--- src/rtl/mem_access_ctrl_if.sv ---
// RAM-side MOV/MOC bus between the access controller (master) and the 512-byte RAM (slave).
interface mem_access_ctrl_if;
  logic        mov;
  logic        read_write;
  logic [31:0] address;
  logic [31:0] mem_data_in;
  logic [1:0]  datatype;
  logic        moc;
  logic [31:0] mem_data_out;

  modport master (
    output mov,
    output read_write,
    output address,
    output mem_data_in,
    output datatype,
    input  moc,
    input  mem_data_out
  );

  modport slave (
    input  mov,
    input  read_write,
    input  address,
    input  mem_data_in,
    input  datatype,
    output moc,
    output mem_data_out
  );
endinterface

--- src/rtl/mem_access_ctrl.sv ---
// Memory access controller: CPU-side initiator of the MOV/MOC handshake to the RAM.
// Takes one load/store at a time, splits doublewords into two big-endian word accesses,
// sign/zero-extends load data and rejects misaligned or out-of-range requests.
// Optional feature: define MEM_TIMEOUT_EN to abort an ACCESS that never sees MOC.
module mem_access_ctrl #(
  parameter int unsigned MEM_BYTES   = 512
`ifdef MEM_TIMEOUT_EN
  ,
  parameter int unsigned TIMEOUT_CYC = 255
`endif
) (
  input  logic        clk_i,
  input  logic        reset_i,
  input  logic        req_i,
  input  logic        rw_i,
  input  logic [1:0]  size_i,
  input  logic        signed_ld_i,
  input  logic [31:0] addr_i,
  input  logic [63:0] wdata_i,
  output logic        busy_o,
  output logic        done_o,
  output logic        err_o,
  output logic [63:0] rdata_o,
  mem_access_ctrl_if.master mem_if
);

  typedef enum logic [1:0] {StIdle, StSetup, StAccess, StDone} state_e;

  localparam logic [1:0] SizeDword = 2'b11;
  localparam logic [1:0] SizeWord  = 2'b10;

  state_e      state_q, state_d;
  logic        rw_q, rw_d;
  logic [1:0]  size_q, size_d;
  logic        signed_q, signed_d;
  logic [31:0] addr_q, addr_d;
  logic [63:0] wdata_q, wdata_d;
  logic        half_q, half_d;
  logic        err_q, err_d;
  logic [63:0] rdata_q, rdata_d;
  logic [31:0] first_q, first_d;

  // Bus outputs are registered so they stay stable across SETUP and ACCESS.
  logic        read_write_q, read_write_d;
  logic [31:0] address_q, address_d;
  logic [31:0] mem_data_in_q, mem_data_in_d;
  logic [1:0]  datatype_q, datatype_d;

  logic [3:0]  req_bytes;
  logic [32:0] req_end;
  logic        misaligned;
  logic        out_of_range;
  logic        timeout_hit;

  // Extend a 1/2/4-byte RAM read to 64 bits.
  function automatic logic [63:0] load_extend(input logic [1:0]  size,
                                              input logic        sgn,
                                              input logic [31:0] data);
    logic [63:0] res;
    res = '0;
    case (size)
      2'b00:   res = {{56{sgn & data[7]}}, data[7:0]};
      2'b01:   res = {{48{sgn & data[15]}}, data[15:0]};
      default: res = {{32{sgn & data[31]}}, data};
    endcase
    return res;
  endfunction

  // Alignment and range checks on the incoming request.
  always_comb begin
    req_bytes    = 4'd1 << size_i;
    req_end      = {1'b0, addr_i} + 33'(req_bytes);
    out_of_range = req_end > 33'(MEM_BYTES);
    misaligned   = 1'b0;
    case (size_i)
      2'b00:   misaligned = 1'b0;
      2'b01:   misaligned = addr_i[0];
      2'b10:   misaligned = |addr_i[1:0];
      default: misaligned = |addr_i[2:0];
    endcase
  end

`ifdef MEM_TIMEOUT_EN
  localparam int unsigned TmoW = (TIMEOUT_CYC < 2) ? 1 : $clog2(TIMEOUT_CYC);

  logic [TmoW-1:0] tmo_q, tmo_d;

  // Counts ACCESS cycles without MOC; restarts on every ACCESS entry.
  always_comb begin
    tmo_d       = tmo_q;
    timeout_hit = (state_q == StAccess) && !mem_if.moc &&
                  (tmo_q == TmoW'(TIMEOUT_CYC - 1));
    if (state_q == StSetup) begin
      tmo_d = '0;
    end else if (state_q == StAccess && !mem_if.moc) begin
      tmo_d = tmo_q + 1'b1;
    end
  end

  // Timeout counter register.
  always_ff @(posedge clk_i) begin
    if (reset_i) begin
      tmo_q <= '0;
    end else begin
      tmo_q <= tmo_d;
    end
  end
`else
  assign timeout_hit = 1'b0;
`endif

  // Next-state, request latching and load-data capture.
  always_comb begin
    state_d       = state_q;
    rw_d          = rw_q;
    size_d        = size_q;
    signed_d      = signed_q;
    addr_d        = addr_q;
    wdata_d       = wdata_q;
    half_d        = half_q;
    err_d         = err_q;
    rdata_d       = rdata_q;
    first_d       = first_q;
    read_write_d  = read_write_q;
    address_d     = address_q;
    mem_data_in_d = mem_data_in_q;
    datatype_d    = datatype_q;

    unique case (state_q)
      StIdle: begin
        if (req_i) begin
          rw_d     = rw_i;
          size_d   = size_i;
          signed_d = signed_ld_i;
          addr_d   = addr_i;
          wdata_d  = wdata_i;
          half_d   = 1'b0;
          if (misaligned || out_of_range) begin
            // Rejected requests never touch the bus.
            err_d   = 1'b1;
            state_d = StDone;
          end else begin
            err_d         = 1'b0;
            read_write_d  = rw_i;
            address_d     = addr_i;
            datatype_d    = (size_i == SizeDword) ? SizeWord : size_i;
            mem_data_in_d = (size_i == SizeDword) ? wdata_i[63:32] : wdata_i[31:0];
            state_d       = StSetup;
          end
        end
      end

      StSetup: begin
        state_d = StAccess;
      end

      StAccess: begin
        if (mem_if.moc) begin
          if (rw_q) begin
            if (size_q == SizeDword) begin
              if (!half_q) begin
                first_d = mem_if.mem_data_out;
              end else begin
                rdata_d = {first_q, mem_if.mem_data_out};
              end
            end else begin
              rdata_d = load_extend(size_q, signed_q, mem_if.mem_data_out);
            end
          end
          if (size_q == SizeDword && !half_q) begin
            // Second word: going back through SETUP drops MOV for a cycle so the RAM
            // re-clears MOC before the next access.
            half_d        = 1'b1;
            address_d     = addr_q + 32'd4;
            mem_data_in_d = wdata_q[31:0];
            state_d       = StSetup;
          end else begin
            state_d = StDone;
          end
        end else if (timeout_hit) begin
          err_d   = 1'b1;
          state_d = StDone;
        end
      end

      StDone: begin
        state_d = StIdle;
      end

      default: begin
        state_d = StIdle;
      end
    endcase
  end

  // State and datapath registers.
  always_ff @(posedge clk_i) begin
    if (reset_i) begin
      state_q       <= StIdle;
      rw_q          <= 1'b0;
      size_q        <= 2'b00;
      signed_q      <= 1'b0;
      addr_q        <= '0;
      wdata_q       <= '0;
      half_q        <= 1'b0;
      err_q         <= 1'b0;
      rdata_q       <= '0;
      first_q       <= '0;
      read_write_q  <= 1'b0;
      address_q     <= '0;
      mem_data_in_q <= '0;
      datatype_q    <= 2'b00;
    end else begin
      state_q       <= state_d;
      rw_q          <= rw_d;
      size_q        <= size_d;
      signed_q      <= signed_d;
      addr_q        <= addr_d;
      wdata_q       <= wdata_d;
      half_q        <= half_d;
      err_q         <= err_d;
      rdata_q       <= rdata_d;
      first_q       <= first_d;
      read_write_q  <= read_write_d;
      address_q     <= address_d;
      mem_data_in_q <= mem_data_in_d;
      datatype_q    <= datatype_d;
    end
  end

  // Outputs decoded from the current state.
  always_comb begin
    busy_o             = (state_q != StIdle);
    done_o             = (state_q == StDone);
    err_o              = (state_q == StDone) && err_q;
    rdata_o            = rdata_q;
    mem_if.mov         = (state_q == StAccess);
    mem_if.read_write  = read_write_q;
    mem_if.address     = address_q;
    mem_if.mem_data_in = mem_data_in_q;
    mem_if.datatype    = datatype_q;
  end

endmodule
--- src/flat_wrapper.sv ---
// flat-port wrapper written by rule: the top's interface ports become plain ports
module mem_access_ctrl_flat 
#(
  parameter int unsigned MEM_BYTES   = 512

)
  (clk_i, reset_i, req_i, rw_i, size_i, signed_ld_i, addr_i, wdata_i, busy_o, done_o, err_o, rdata_o, mem_if_mov, mem_if_read_write, mem_if_address, mem_if_mem_data_in, mem_if_datatype, mem_if_moc, mem_if_mem_data_out);
  mem_access_ctrl_if mem_if_i ();
  input  logic clk_i;
  input  logic reset_i;
  input  logic req_i;
  input  logic rw_i;
  input  logic [1:0] size_i;
  input  logic signed_ld_i;
  input  logic [31:0] addr_i;
  input  logic [63:0] wdata_i;
  output logic busy_o;
  output logic done_o;
  output logic err_o;
  output logic [63:0] rdata_o;
  output wire logic [$bits(mem_if_i.mov)-1:0] mem_if_mov;
  output wire logic [$bits(mem_if_i.read_write)-1:0] mem_if_read_write;
  output wire logic [$bits(mem_if_i.address)-1:0] mem_if_address;
  output wire logic [$bits(mem_if_i.mem_data_in)-1:0] mem_if_mem_data_in;
  output wire logic [$bits(mem_if_i.datatype)-1:0] mem_if_datatype;
  input wire logic [$bits(mem_if_i.moc)-1:0] mem_if_moc;
  input wire logic [$bits(mem_if_i.mem_data_out)-1:0] mem_if_mem_data_out;
  assign mem_if_mov = mem_if_i.mov;
  assign mem_if_read_write = mem_if_i.read_write;
  assign mem_if_address = mem_if_i.address;
  assign mem_if_mem_data_in = mem_if_i.mem_data_in;
  assign mem_if_datatype = mem_if_i.datatype;
  assign mem_if_i.moc = mem_if_moc;
  assign mem_if_i.mem_data_out = mem_if_mem_data_out;
  mem_access_ctrl #(.MEM_BYTES(MEM_BYTES)) u_core (.clk_i(clk_i), .reset_i(reset_i), .req_i(req_i), .rw_i(rw_i), .size_i(size_i), .signed_ld_i(signed_ld_i), .addr_i(addr_i), .wdata_i(wdata_i), .busy_o(busy_o), .done_o(done_o), .err_o(err_o), .rdata_o(rdata_o), .mem_if(mem_if_i));
endmodule
--- config.mk ---
export PLATFORM = ihp-sg13g2
export DESIGN_NAME = mem_access_ctrl_flat
export DESIGN_NICKNAME = d
export VERILOG_FILES = /design/src/rtl/mem_access_ctrl_if.sv /design/src/rtl/mem_access_ctrl.sv /design/src/flat_wrapper.sv
export SDC_FILE = /design/constraint.sdc
export NUM_CORES = 1
export LEC_CHECK = 0
export ABC_AREA = 1
export BUFFER_PORTS_ARGS = -buffer_cell sg13g2_buf_2
export CAP_MARGIN = 30
export CORE_MARGIN = 20
export CORE_UTILIZATION = 56
export CTS_CLUSTER_SIZE = 5
export DETAILED_ROUTE_END_ITERATION = 8
export GPL_ROUTABILITY_DRIVEN = 0
export PLACE_DENSITY = 0.88
export SLEW_MARGIN = 30
export SYNTH_ARGS = -nofsm -noshare
export SYNTH_HDL_FRONTEND = slang
export SYNTH_SLANG_ARGS = --single-unit
--- constraint.sdc ---
create_clock -name clk_i -period 2.07 [get_ports clk_i]
set_input_delay 0.1035 -clock clk_i [delete_from_list [all_inputs] [get_ports clk_i]]
set_output_delay 0.1035 -clock clk_i [all_outputs]
set_load 0.005 [all_outputs]
**After elaboration in Yosys (flattened, before gate mapping)**

Cells that the tools add are included.
Widths: inputs -> output; s select.

- Register bits: 235
- Input port bits: 136
- Output and inout bits: 135
- Logic and storage cells: 80

- Add/sub/neg operators: 2
- Order comparisons: 1
- Equality and inequality tests: 13
- Shift operators: 1
- Muxes and demuxes: 26
- Bitwise gates (word level): 5
- Reductions and logical operators: 18

Operators with widths:

| cell | number |
|---|---|
| $mux 32 | 9 |
| $mux 64 | 2 |
| $pmux 32 s2 | 2 |
| $pmux 64 s2 | 1 |
| $add 32x4->33 | 1 |
| $gt 33x10->1 const B | 1 |
| $add 32x3->32 const B | 1 |
| $eq 2x2->1 const B | 5 |
| $mux 2 | 5 |
| $reduce_and 5->1 | 2 |
| $pmux 2 s4 | 1 |
| $reduce_and 4->1 | 2 |
| $eq 2x1->1 const B | 3 |
| $logic_not 2->1 | 3 |
| $ne 2x1->1 const B | 3 |
| $mux 1 | 4 |
| $ne 2x2->1 const B | 2 |
| $reduce_and 2->1 | 2 |
| $reduce_bool 2->1 | 2 |
| $shl 1x2->4 const A | 1 |
| $and 1x1->1 | 3 |
| $pmux 1 s3 | 1 |
| $reduce_and 3->1 | 1 |
| $reduce_or 3->1 | 1 |
| other kinds (6) | 8 |

**Logic depth before layout (Yosys ltp)**

Gate-level depths: netlist of the first run.

- Depth after elaboration: 7
- Depth in mapped cells: 25
- Gate-level depth less buffers: 22

**Worst setup path after synthesis of the first run**

OpenSTA, ideal clock, no wires.

- Path type: register to register
- From: reg u_core.addr_q[2]
- To: reg u_core.address_q[29], in the netlist u_core.mem_if.address[29]
- Arrival: 1.682 ns
- Path slack: 0.269 ns
- Stages on the path, launching flop included: 19
- Path buffers: 1
- Clock period less this slack: 1.801 ns
- Cells stage by stage: dfrbpq_1 > nand2_2 > nor2b_2 > nand2_2 > nor2b_2 > nand4_1 > nor3_2 > nand4_1 > nor3_1 > nand3_1 > buf_4 > nor2_1 > nand2b_1 > nand2_1 > nand2_1 > nand2_1 > nand2_1 > nand2_1 > nor2_1

- Longest elaborated chain between the ends: 4

Ends and longest elaborated chain:

| what | line | text |
|---|---|---|
| from (decl) | mem_access_ctrl.sv:36 | `logic [31:0] addr_q, addr_d;` |
| from (signal assigned) | mem_access_ctrl.sv:218 | `addr_q <= addr_d;` |
| $add 32x3->32 | mem_access_ctrl.sv:174 | `address_d = addr_q + 32'd4;` |
| $mux 32 | mem_access_ctrl.sv:170 | `if (size_q == SizeDword && !half_q) begin` |
| $mux 32 | mem_access_ctrl.sv:158 | `if (mem_if.moc) begin` |
| $pmux 32 s2 | mem_access_ctrl.sv:129 | `unique case (state_q)` |
| to (signal assigned) | mem_access_ctrl.sv:225 | `address_q <= address_d;` |
| to (decl) | mem_access_ctrl.sv:45 | `logic [31:0] address_q, address_d;` |

Every way passes these cells. The select of a mux whose other input is x is not followed.
A chain may end at the register's enable or synchronous reset.

**Worst setup path in the final report of the first run**

- From: reg u_core.addr_q[3]
- To: reg u_core.address_q[25], in the netlist u_core.mem_if.address[25]

Same word-level chain as after synthesis.

==> results of run 1 <==
[final cells by class]
class,count,share of cell area (%)
Sequential cell,235,38.1
Clock buffer,57,7.90
Multi-Input combinational cell,1022,29.9
Timing Repair Buffer,502,15.3
Inverter,173,3.12
Tie cell,235,5.64
[cell usage in the layout (no fill, tap or decap), types with 26 or more instances in the layout]
cell,instances
a21oi_1,226
buf_1,170
buf_16,48
buf_2,284
dfrbpq_1,234
dlygate4sd3_1,39
inv_1,172
mux2_1,32
nand2_1,245
nand3_1,26
nor2_1,189
o21ai_1,186
tiehi,235
[per-layer routing]
metal	up-vias	part of all wire, %
Metal3	554	37
Metal1	6307	-
Metal2	5857	56
Metal5	-	0.0071
Metal4	2	6.9
[power groups by stage]
stage	Combinational, mW	Clock (mW)	Sequential [mW]
after floorplan	0.824	0	6.75
after global routing	1.60	5.41	6.77
after global placement	1.30	0	6.77
after detailed placement	1.34	0	6.78
after CTS	1.40	5.22	6.74
final	1.45	5.24	6.74
[state kept, by name, summed over array words and instances, names as in the netlist, 2 cells and up]
register / count
u_core.state_q: 2
u_core.first_q: 32
u_core.addr_q: 32
u_core.mem_if.datatype: 2
u_core.wdata_q: 32
u_core.rdata_o: 64
u_core.mem_if.mem_data_in: 32
u_core.mem_if.address: 32
u_core.size_q: 2
[worst max-delay path, stage by stage, from the launching register on]
cell	delay, ns
dfrbpq_2	0.19
nand2_2	0.08
nor2b_2	0.07
nand2_2	0.08
nor2b_2	0.07
nand4_1	0.16
buf_4	0.14
nor3_2	0.12
buf_1	0.10
nand3_1	0.12
nor2_2	0.09
nand3_1	0.15
nor3_2	0.14
nand3_1	0.13
nand2_1	0.06
nand3_1	0.10
nand2_1	0.06
nand2_1	0.05
nor2_1	0.06
[synthesized netlist by cell type, types with 7 or more instances]
cell and count:
nor3_1 17, a21oi_1 229, nor2_1 195, buf_8 13, nor3_2 7, dfrbpq_1 235
nand4_1 8, nor2b_1 19, nand2_2 8, mux2_1 32, a22oi_1 11, buf_1 80
inv_1 172, nand3_1 26, nand2_1 253, o21ai_1 186, xnor2_1 8
[worst paths after layout]
path	startpoint	to	cells after the start
worst max register to register	u_core.addr_q[3]	u_core.mem_if.address[25]	18
worst min register to register	u_core.first_q[17]	u_core.first_q[17]	2
worst max-delay path	u_core.addr_q[3]	u_core.mem_if.address[25]	18
worst min-delay path	addr_i[18]	u_core.addr_q[18]	3
[through the flow]
stage,instances,hold WS (ns),setup WS [ns]
finish,2224,0.0217,-0.0142
global route,2224,0.00104,-0.166
CTS,2206,0.0000228,0.00528
detailed placement,2114,0.279,-0.165
global placement,2114,0.275,-0.0218
floorplan,1769,0.203,0.269
[cells by family (layout without fill, tap and decap cells)]
logic type | after synthesis | after routing | share of synthesized area [%]
flip-flops | 235 | 235 | 51.3
other | 1 | 235 | 0.0323
multiplexers | 32 | 32 | 2.59
AND/OR/NAND/NOR | 552 | 552 | 19.2
buffers and inverters | 277 | 732 | 8.73
AO/OA/AOI/OAI | 426 | 426 | 17.3
XOR/XNOR | 12 | 12 | 0.776
[what timing repair did]
action                     CTS  global route
hold endpoints to repair    46             4
resized for setup            0            26
hold buffers                35             4
setup buffers                0            14
setup endpoints to repair    0            84
==> reports/qor.tcl, run 1 <==
set qor(iteration_0_drc_markers) 986
set qor(grt_start_max_net_pins) 9
set qor(worstPathMaxFanout) 3
set qor(power.switching_fraction_pct) 19.2
set qor(num_vias) 12700
set qor(use_metal4_pct) 0.647
set qor(final_min_period_over_clock_period_pct) 101
set qor(grt_use_metal3_pct) 16.4
set qor(slew_headroom_pct) 89.8
set qor(routedLengthmetal2_um) 31400
set qor(multi_input_comb_area_sq_um) 9040
set qor(worst_ir_drop_vdd_mv) 11.9
set qor(syn_avg_cell_area_sq_um) 14.6
set qor(fmax_ghz) 0.480
set qor(ant_nets) 0
set qor(taps) 0
set qor(dieHeight_um) 240
set qor(int_power_mw) 10.9
set qor(synth_top_flop_cell) {dfrbpq_1}
set qor(seqCellArea_sq_um) 11500
set qor(antenna_cells_inserted) 0
set qor(power_switching_mw) 2.57
set qor(fp.coreArea_sq_um) 39200
set qor(crit_type) {flop to flop}
set qor(r2r_slack_ns) -0.01
set qor(violated_checks) {setup timing}
set qor(num-fill-cells) 1645
set qor(timing.critical_path.arrival_ns) 2.27
set qor(count_of_mapped_cells_out_of_synthesis) 1535
set qor(avgViaCountPerCell) 5.72
set qor(synthToLayoutAreaGrowth_pct) 34.8
set qor(antenna_found_initial) 0
set qor(cts-root-to-sink-buffers) 3
set qor(setup-tns-final_ns) -0.0242
set qor(floorplan.die_area_sq_um) 57700
set qor(grt_pass1_wl_um) 84300
set qor(numPortBuffers) 270
set qor(setup-violations-final) 4
set qor(htree_levels) 3
set qor(drive_above_1_share_pct) 17.9
set qor(ys_seq_area_share_pct) 51.3
set qor(yosys.area.top_type) {dfrbpq_1}
set qor(tritoncts.num_buffers) 56
set qor(share_seq_of_total_power_pct) 50.2
set qor(first_global_vias) 12000
set qor(start_util_pct) 57.2
set qor(routed_wl_um) 56500
set qor(synth_seq_cells) 235
set qor(finalNetCount) 2361
set qor(clkTransAtPathRegs_ns) 0.02
set qor(wl_metal3_um) 21200
set qor(postLayoutSetupSlackWorst_ns) -0.0142
set qor(clock-skew-final_ns) 0.0129
set qor(p_total_mw) 13.4
set qor(synth.cell_area_sq_um) 22400
set qor(p_per_area_nw_per_um2) 444
set qor(detail_route.first_pass.iterations) 5
set qor(postPlaceCellArea_sq_um) 27000
set qor(cts_sinks) 235
set qor(drv_fanout) 0
set qor(worst_setup_path_start_kind) {flop}
set qor(end_kind) {flop}
set qor(gr-total-overflow) 0
set qor(hold_class) {input port to flop}
set qor(power.clock.fraction_pct) 39.0
set qor(grtUsagemetal2_pct) 34.5
set qor(metal4RoutedLength_um) 3880
set qor(power.share.combinational_pct) 10.8
set qor(cts.root.buffer_cell) {buf_8}
set qor(design.portCount) 271
set qor(synth_top_cells_by_area) {dfrbpq_1, a21oi_1, nand2_1}
set qor(postLayoutCoreUtil_pct) 77.0
set qor(synth_cell_type_count) 28
set qor(final_max_slew_violation_count) 0
set qor(grt_setup_unrepaired) {true}
set qor(hpwl_after_detailed_placement_um) 41900
set qor(maxCapViolCount) 0
set qor(insertion_delay_of_the_later_clocked_pin_in_the_worst_skew_pair_ns) 0.32
set qor(global_route.usage.total_pct) 12.4
set qor(busiest_metal_layer_after_global_routing) {Metal2}
set qor(placement_rows) 52
set qor(design_area_sq_um) 30200
set qor(leakagePower_nw) 790
set qor(tightest_slew_ns) 0.256
set qor(finalCriticalPeriod_ns) 2.08
set qor(fp.dieW_um) 240
set qor(cp.required_ns) 2.26
set qor(synth_top_cell_area_share_pct) 51.3
set qor(post-route-drc-count) 0
set qor(route.detailed.wl_per_inst_um) 25.4
set qor(yosysWarningCount) 1
set qor(run_status) {complete, but fails checks}
set qor(cts_tree) {done}
set qor(timing_hold_violations_final) 0
Note: power is estimated with default switching activity, not from simulation.
==> run 2, diff against run 1 <==
--- a/config.mk
+++ b/config.mk
@@ -14,6 +14,7 @@
 export DETAILED_ROUTE_END_ITERATION = 8
 export GPL_ROUTABILITY_DRIVEN = 0
 export PLACE_DENSITY = 0.88
+export SKIP_CTS_REPAIR_TIMING = 1
 export SLEW_MARGIN = 30
 export SYNTH_ARGS = -nofsm -noshare
 export SYNTH_HDL_FRONTEND = slang
==> run 2 against run 1 <==
The flow still finishes with violations (setup timing). Routed wire length grew 0.19%. Combinational power is essentially flat. Via count grew 0.36%. Sequential share of layout area grew 0.060 points. Register-to-register slack lost 0.02 ns. Global-route usage shrank 0.60 points. Clock power is essentially flat. First-iteration DRC count shrank 6.7%. Critical path depth grew 2. Core utilization shrank 0.12 points. Largest cell class unchanged.
==> reports/qor.tcl, run 2 (same netlist as run 1, synthesis figures left out) <==
set qor(crit_path_max_incr_delay_ns) 0.19 ;# about the same
set qor(drv_fanout) 0 ;# unchanged
set qor(critical_path.reg2reg.startpoint) {u_core.addr_q[3]}
set qor(routedLengthmetal2_um) 31400 ;# -0.22%
set qor(dp_worst_setup_slack_ns) -0.165 ;# unchanged
set qor(end_kind) {flop}
set qor(post_layout_nonfiller_instances) 2222 ;# -0.090%
set qor(layout.cells.most_common_list) {buf_2, nand2_1, tiehi}
set qor(worstHoldEndpoint) {u_core.wdata_q[4]}
set qor(cpMaxStageDelayCell) {dfrbpq_2}
set qor(design_area_sq_um) 30200 ;# -0.16%
set qor(cts_sinks) 235 ;# unchanged
set qor(setup-tns-final_ns) -0.0781 ;# -0.0539 ns
set qor(fmax_ghz) 0.474 ;# -1.1%
set qor(num-fill-cells) 1625 ;# -1.2%
set qor(tritoncts.num_buffers) 56 ;# unchanged
set qor(synthToLayoutAreaGrowth_pct) 34.6
set qor(most_common_library_cell_in_the_layout_ignoring_fill_and_taps) {buf_2}
set qor(timing_hold_violations_final) 0 ;# unchanged
set qor(largest_register_ff_count) 64 ;# unchanged
set qor(p_total_mw) 13.4 ;# about the same
set qor(setup-violations-final) 4 ;# unchanged
set qor(fp.dieW_um) 240 ;# unchanged
set qor(fp.coreArea_sq_um) 39200 ;# unchanged
set qor(cts-root-to-sink-buffers) 3 ;# unchanged
set qor(worst_hold_startpoint) {wdata_i[4]}
set qor(first_global_vias) 11800 ;# -2.3%
set qor(placement_rows) 52 ;# unchanged
set qor(dieHeight_um) 240 ;# unchanged
set qor(worst_ir_drop_vdd_mv) 11.9 ;# -0.29%
set qor(hold_ws_ns) 0.0199 ;# -0.00180 ns
set qor(ant_nets) 0 ;# unchanged
set qor(floorplan.die_area_sq_um) 57700 ;# unchanged
set qor(cts_tree) {done}
set qor(place_inst) 2114 ;# unchanged
set qor(hold_class) {input port to flop}
set qor(run_status) {complete, but fails checks}
set qor(clkTransAtPathRegs_ns) 0.02 ;# about the same
set qor(metal4RoutedLength_um) 3890 ;# +0.18%
set qor(numPortBuffers) 270 ;# unchanged
set qor(tightest_slew_ns) 0.267 ;# +0.0113 ns
set qor(final_min_period_over_clock_period_pct) 102 ;# +1.2 points
set qor(detail_route.first_pass.iterations) 5 ;# unchanged
set qor(leakagePower_nw) 794 ;# +0.55%
set qor(htree_levels) 3 ;# unchanged
set qor(postPlaceCellArea_sq_um) 27000 ;# unchanged
set qor(gr-total-overflow) 0 ;# unchanged
set qor(worstPathMaxFanout) 5 ;# +2
set qor(r2r_slack_ns) -0.04 ;# -0.02 ns
set qor(crit_type) {flop to flop}
set qor(grt_pass1_wl_um) 80700 ;# -4.3%
set qor(post-route-drc-count) 0 ;# unchanged
set qor(clock-skew-final_ns) 0.0113 ;# -0.00164 ns
set qor(avgViaCountPerCell) 5.75 ;# +0.45%
set qor(cp.buffers_inverters) 3 ;# +1
set qor(hold-path-cell-count) 3 ;# unchanged
set qor(final_max_slew_violation_count) 0 ;# unchanged
set qor(cts.root.buffer_cell) {buf_8}
set qor(postLayoutSetupSlackWorst_ns) -0.0382 ;# -0.0240 ns
set qor(postLayoutCoreUtil_pct) 76.9 ;# -0.12 points
set qor(crit_top_cell) {nand2_2}
set qor(iteration_0_drc_markers) 920 ;# -6.7%
set qor(start_util_pct) 57.2 ;# unchanged
set qor(grt_start_max_net_pins) 9 ;# unchanged
set qor(maxCapViolCount) 0 ;# unchanged
set qor(antenna_found_initial) 0 ;# unchanged
set qor(drive_above_1_share_pct) 17.9 ;# -0.029 points
set qor(r2r_end) {u_core.mem_if.address[29]}
set qor(routed_wl_um) 56600 ;# +0.19%
set qor(finalNetCount) 2359 ;# -0.085%
set qor(insertion_delay_of_the_later_clocked_pin_in_the_worst_skew_pair_ns) 0.32 ;# about the same
set qor(finalCriticalPeriod_ns) 2.11 ;# +0.0240 ns
set qor(violated_checks) {setup timing}
set qor(reg2reg_depth) 20 ;# +2
set qor(design.portCount) 271 ;# unchanged
set qor(worstPathCellList) {nand2_2, nor2b_2, nand2_2, nor2b_2, nand4_1, buf_4, nor3_2, nand4_1, nor3_1, nand3_1, buf_4, buf_1, nor2_2, nand2b_1, nand2_1, nand2_2, nand2_2, nand2_2, nand2_2, nor2_1}
set qor(slew_headroom_pct) 89.3 ;# -0.45 points
set qor(taps) 0 ;# unchanged
set qor(p_per_area_nw_per_um2) 445 ;# +0.15%
set qor(timing.critical_path.arrival_ns) 2.30 ;# +0.03 ns
set qor(global_route.usage.total_pct) 11.8 ;# -0.60 points
set qor(cp.required_ns) 2.27 ;# about the same
set qor(num_vias) 12800 ;# +0.36%
set qor(antenna_cells_inserted) 0 ;# unchanged
set qor(worst_setup_path_start_kind) {flop}
set qor(hpwl_after_detailed_placement_um) 41900 ;# unchanged
set qor(critical_path.top_delay_family) {simple AND/OR/NAND/NOR gates}
set qor(route.detailed.wl_per_inst_um) 25.5 ;# +0.28%
set qor(grt_setup_unrepaired) {true}
set qor(wl_metal3_um) 21300 ;# +0.65%
-- run 2: changes by cell type in the layout (fill, tap and decap cells not counted) --
| cell | delta |
|---|---|
| a21oi_1 | +1 |
| a21oi_2 | -1 |
| buf_1 | +1 |
| dlygate4sd3_1 | -3 |
-- run 2: worst max-delay path by stage --
stage / from / end / slack, ns / cells after the start
detailed placement: size_i[1] / u_core.mem_if.mem_data_in[7] / -0.16 / 20
floorplan: u_core.addr_q[2] / u_core.mem_if.address[29] / 0.27 / 18
global route: u_core.addr_q[3] / u_core.mem_if.address[27] / -0.19 / 17
global placement: size_i[0] / u_core.mem_if.mem_data_in[8] / -0.02 / 19
CTS: u_core.addr_q[3] / u_core.mem_if.address[27] / 0.005 / 16
finish: u_core.addr_q[3] / u_core.mem_if.address[29] / -0.04 / 20
-- run 2: cell type report --
cell class | instances | area, sq um | area share [%]
clock buffer | 57 | 2390 | 7.92
inverter | 173 | 943 | 3.13
multi-input combinational | 1022 | 9040 | 29.9
sequential | 235 | 11500 | 38.1
tie | 235 | 1710 | 5.65
timing repair buffer | 500 | 4600 | 15.2
-- run 2: report_power, final --
group          total (mW)  internal [mW]  switching [mW]
clock                5.24           3.66            1.58
sequential           6.74           6.62           0.129
combinational        1.45          0.580           0.868
total                13.4           10.9            2.57
-- run 2: per-layer routing --
layer   track usage [%]  vias to the layer above  part of all wire, %
Metal1                -                     6307                    -
Metal4            0.414                        6                  6.9
Metal2             32.3                     5857                   55
Metal3             16.2                      596                   38
Metal5                0                        -                0.067
-- run 2: worst min-delay path: cells and delay by family --
family / cells / cell delay [ns]
AO/OA/AOI/OAI: 2 / 0.12
buffers and inverters: 1 / 0.06
==> run 3, diff against run 2 <==
--- a/config.mk
+++ b/config.mk
@@ -9,13 +9,13 @@
 export BUFFER_PORTS_ARGS = -buffer_cell sg13g2_buf_2
 export CAP_MARGIN = 30
 export CORE_MARGIN = 20
-export CORE_UTILIZATION = 56
+export CORE_UTILIZATION = 45
 export CTS_CLUSTER_SIZE = 5
 export DETAILED_ROUTE_END_ITERATION = 8
 export GPL_ROUTABILITY_DRIVEN = 0
-export PLACE_DENSITY = 0.88
+export PLACE_DENSITY = 0.74
 export SKIP_CTS_REPAIR_TIMING = 1
-export SLEW_MARGIN = 30
+export SLEW_MARGIN = 20
 export SYNTH_ARGS = -nofsm -noshare
 export SYNTH_HDL_FRONTEND = slang
 export SYNTH_SLANG_ARGS = --single-unit
==> constraint.sdc (replaced) <==
create_clock -name clk_i -period 2.07 [get_ports clk_i]
set_input_delay 0.207 -clock clk_i [delete_from_list [all_inputs] [get_ports clk_i]]
set_output_delay 0.207 -clock clk_i [all_outputs]
set_load 0.005 [all_outputs]
==> run 3 against run 2 <==
Worst hold slack gained 0.055 ns. First-iteration DRC count is 36% lower. Clock power is essentially flat. Sequential cell count stayed put. The flow now finishes without violations. Global-route usage down 1.9 points. Routed wire length down 6.2%. Clock-buffer cell count unchanged. Clock skew fell by 0.0023 ns. Highest routed layer is now Metal4. Largest power group unchanged.
==> reports/qor.tcl, run 3 (same netlist as run 1, synthesis figures left out) <==
set qor(fmax_ghz) 0.484 ;# +2.1%
set qor(int_power_mw) 10.8 ;# -0.16%
set qor(worstPathMaxFanout) 6 ;# +1
set qor(run_status) {completed}
set qor(iteration_0_drc_markers) 592 ;# -36%
set qor(worst_setup_path_start_kind) {flop}
set qor(fp.dieW_um) 263 ;# +9.6%
set qor(insertion_delay_of_the_later_clocked_pin_in_the_worst_skew_pair_ns) 0.32 ;# about the same
set qor(largest_register_ff_count) 64 ;# unchanged
set qor(cts.root.buffer_cell) {buf_8}
set qor(numPortBuffers) 270 ;# unchanged
set qor(htree_levels) 3 ;# unchanged
set qor(end_kind) {flop}
set qor(r2r_slack_ns) 0.006 ;# +0.04 ns
set qor(r2r_end) {u_core.mem_if.address[23]}
set qor(design.portCount) 271 ;# unchanged
set qor(final_max_slew_violation_count) 0 ;# unchanged
set qor(cts-root-to-sink-buffers) 3 ;# unchanged
set qor(cp.required_ns) 2.27 ;# about the same
set qor(start_util_pct) 45.9 ;# -11 points
set qor(crit_type) {flop to flop}
set qor(cts_tree) {done}
set qor(worstHoldEndpoint) {u_core.rdata_o[5]}
set qor(synthToLayoutAreaGrowth_pct) 33.8
set qor(dieHeight_um) 263 ;# +9.6%
set qor(critical_path.reg2reg.startpoint) {u_core.addr_q[2]}
set qor(ant_nets) 0 ;# unchanged
set qor(fp.coreArea_sq_um) 48800 ;# +24%
set qor(critical_path.top_delay_family) {simple AND/OR/NAND/NOR gates}
set qor(postPlaceCellArea_sq_um) 27400 ;# +1.4%
set qor(post_layout_nonfiller_instances) 2239 ;# +0.77%
set qor(grt_start_max_net_pins) 9 ;# unchanged
set qor(tritoncts.num_buffers) 56 ;# unchanged
set qor(postLayoutCoreUtil_pct) 61.5 ;# -15 points
set qor(cp.buffers_inverters) 2 ;# -1
set qor(p_per_area_nw_per_um2) 445 ;# about the same
set qor(antenna_found_initial) 0 ;# unchanged
set qor(timing.critical_path.arrival_ns) 2.26 ;# -0.04 ns
set qor(clkTransAtPathRegs_ns) 0.02 ;# about the same
set qor(finalCriticalPeriod_ns) 2.06 ;# -0.0440 ns
set qor(crit_path_max_incr_delay_ns) 0.20 ;# about the same
set qor(setup-tns-final_ns) 0 ;# +0.0781 ns
set qor(most_common_library_cell_in_the_layout_ignoring_fill_and_taps) {buf_2}
set qor(cts_sinks) 235 ;# unchanged
set qor(place_inst) 2159 ;# +2.1%
set qor(grt_setup_unrepaired) {true}
set qor(timing.critical_path.depth) 17 ;# -15%
set qor(hpwl_after_detailed_placement_um) 42900 ;# +2.2%
set qor(route.detailed.wl_per_inst_um) 23.7 ;# -6.9%
set qor(design_area_sq_um) 30000 ;# -0.55%
set qor(drive_above_1_share_pct) 18.1 ;# +0.27 points
set qor(hold_class) {input port to flop}
set qor(share_seq_of_total_power_pct) 50.4 ;# +0.2 points
set qor(cpMaxStageDelayCell) {dfrbpq_2}
set qor(p_total_mw) 13.4 ;# -0.48%
set qor(slew_headroom_pct) 85.0 ;# -4.4 points
set qor(maxCapViolCount) 0 ;# unchanged
set qor(grt_pass1_wl_um) 81000 ;# +0.36%
set qor(power.share.combinational_pct) 10.4 ;# -0.4 points
set qor(worst_ir_drop_vdd_mv) 10.5 ;# -11%
set qor(worstPathCellList) {nand2_2, nor2b_2, nand2_2, nor2b_2, nand4_1, buf_2, nor3_2, nand4_1, buf_2, nor3_2, nand2_2, nor3_2, nor2_1, a22oi_1, nand2_1, nand2_2, nor2_2}
set qor(gr-total-overflow) 0 ;# unchanged
set qor(hold_ws_ns) 0.0752 ;# +0.0553 ns
set qor(hold-path-cell-count) 3 ;# unchanged
set qor(crit_top_cell) {nand2_2}
set qor(first_global_vias) 11900 ;# +0.93%
set qor(routed_wl_um) 53100 ;# -6.2%
set qor(final_min_period_over_clock_period_pct) 99.7 ;# -2.1 points
set qor(power.clock.fraction_pct) 39.2 ;# +0.2 points
set qor(taps) 0 ;# unchanged
set qor(global_route.usage.total_pct) 9.85 ;# -1.9 points
set qor(post-route-drc-count) 0 ;# unchanged
set qor(finalNetCount) 2376 ;# +0.72%
set qor(clock-skew-final_ns) 0.00902 ;# -0.00226 ns
set qor(timing_hold_violations_final) 0 ;# unchanged
set qor(power.switching_fraction_pct) 18.9 ;# -0.26 points
set qor(dp_worst_setup_slack_ns) -0.213 ;# -0.0482 ns
set qor(antenna_cells_inserted) 0 ;# unchanged
set qor(reg2reg_depth) 17 ;# -15%
set qor(avgViaCountPerCell) 5.35 ;# -7.0%
set qor(floorplan.die_area_sq_um) 69300 ;# +20%
set qor(num_vias) 12000 ;# -6.2%
set qor(drv_fanout) 0 ;# unchanged
set qor(detail_route.first_pass.iterations) 4 ;# -1
set qor(placement_rows) 58 ;# +12%
set qor(layout.cells.most_common_list) {buf_2, nand2_1, tiehi}
set qor(setup-violations-final) 0 ;# -4
set qor(leakagePower_nw) 1340 ;# +69%
set qor(tightest_slew_ns) 0.377 ;# +0.110 ns
set qor(postLayoutSetupSlackWorst_ns) 0.00575 ;# +0.0440 ns
set qor(power_switching_mw) 2.53 ;# -1.8%
set qor(worst_hold_startpoint) {mem_if_mem_data_out[5]}
[run 3: how the worst max path moves through the flow]
stage	start	end
after floorplan	size_i[1]	u_core.mem_if.address[2]
after global placement	size_i[1]	u_core.mem_if.address[15]
after detailed placement	size_i[0]	u_core.mem_if.address[16]
after CTS	u_core.addr_q[2]	u_core.mem_if.address[24]
after global routing	u_core.addr_q[2]	u_core.mem_if.address[24]
final	u_core.addr_q[2]	u_core.mem_if.address[23]
[run 3: layout make-up]
cell class | instances | area (sq um)
inverter | 173 | 945
timing repair buffer | 517 | 4450
sequential | 235 | 11500
clock buffer | 57 | 2390
tie | 235 | 1710
fill | 2659 | 18800
multi-input combinational | 1022 | 9020
[run 3: worst reg2reg max path: cells and delay by family, from the launching register on]
kind | cells | stage delay [ns]
AOI/OAI and AO/OA | 1 | 0.10
DFF | 1 | 0.20
buffers and inverters | 2 | 0.26
and+or+nand+nor | 14 | 1.38
[run 3: routing by layer]
layer | GRT usage, % | vias up | routed length (um)
Metal1 | - | 6337 | -
Metal2 | 26.9 | 5308 | 30200
Metal3 | 14.0 | 324 | 20800
Metal4 | 0.0188 | 0 | 2130
Metal5 | 0 | - | 0
[run 3: power groups by stage]
stage          logic [mW]  clock network [mW]  registers (mW)
2_1_floorplan       0.824                   0            6.75
3_3_place_gp         1.34                   0            6.77
3_5_place_dp         1.36                   0            6.78
4_1_cts              1.37                5.28            6.74
5_1_grt              1.56                5.47            6.76
6_report             1.39                5.23            6.74
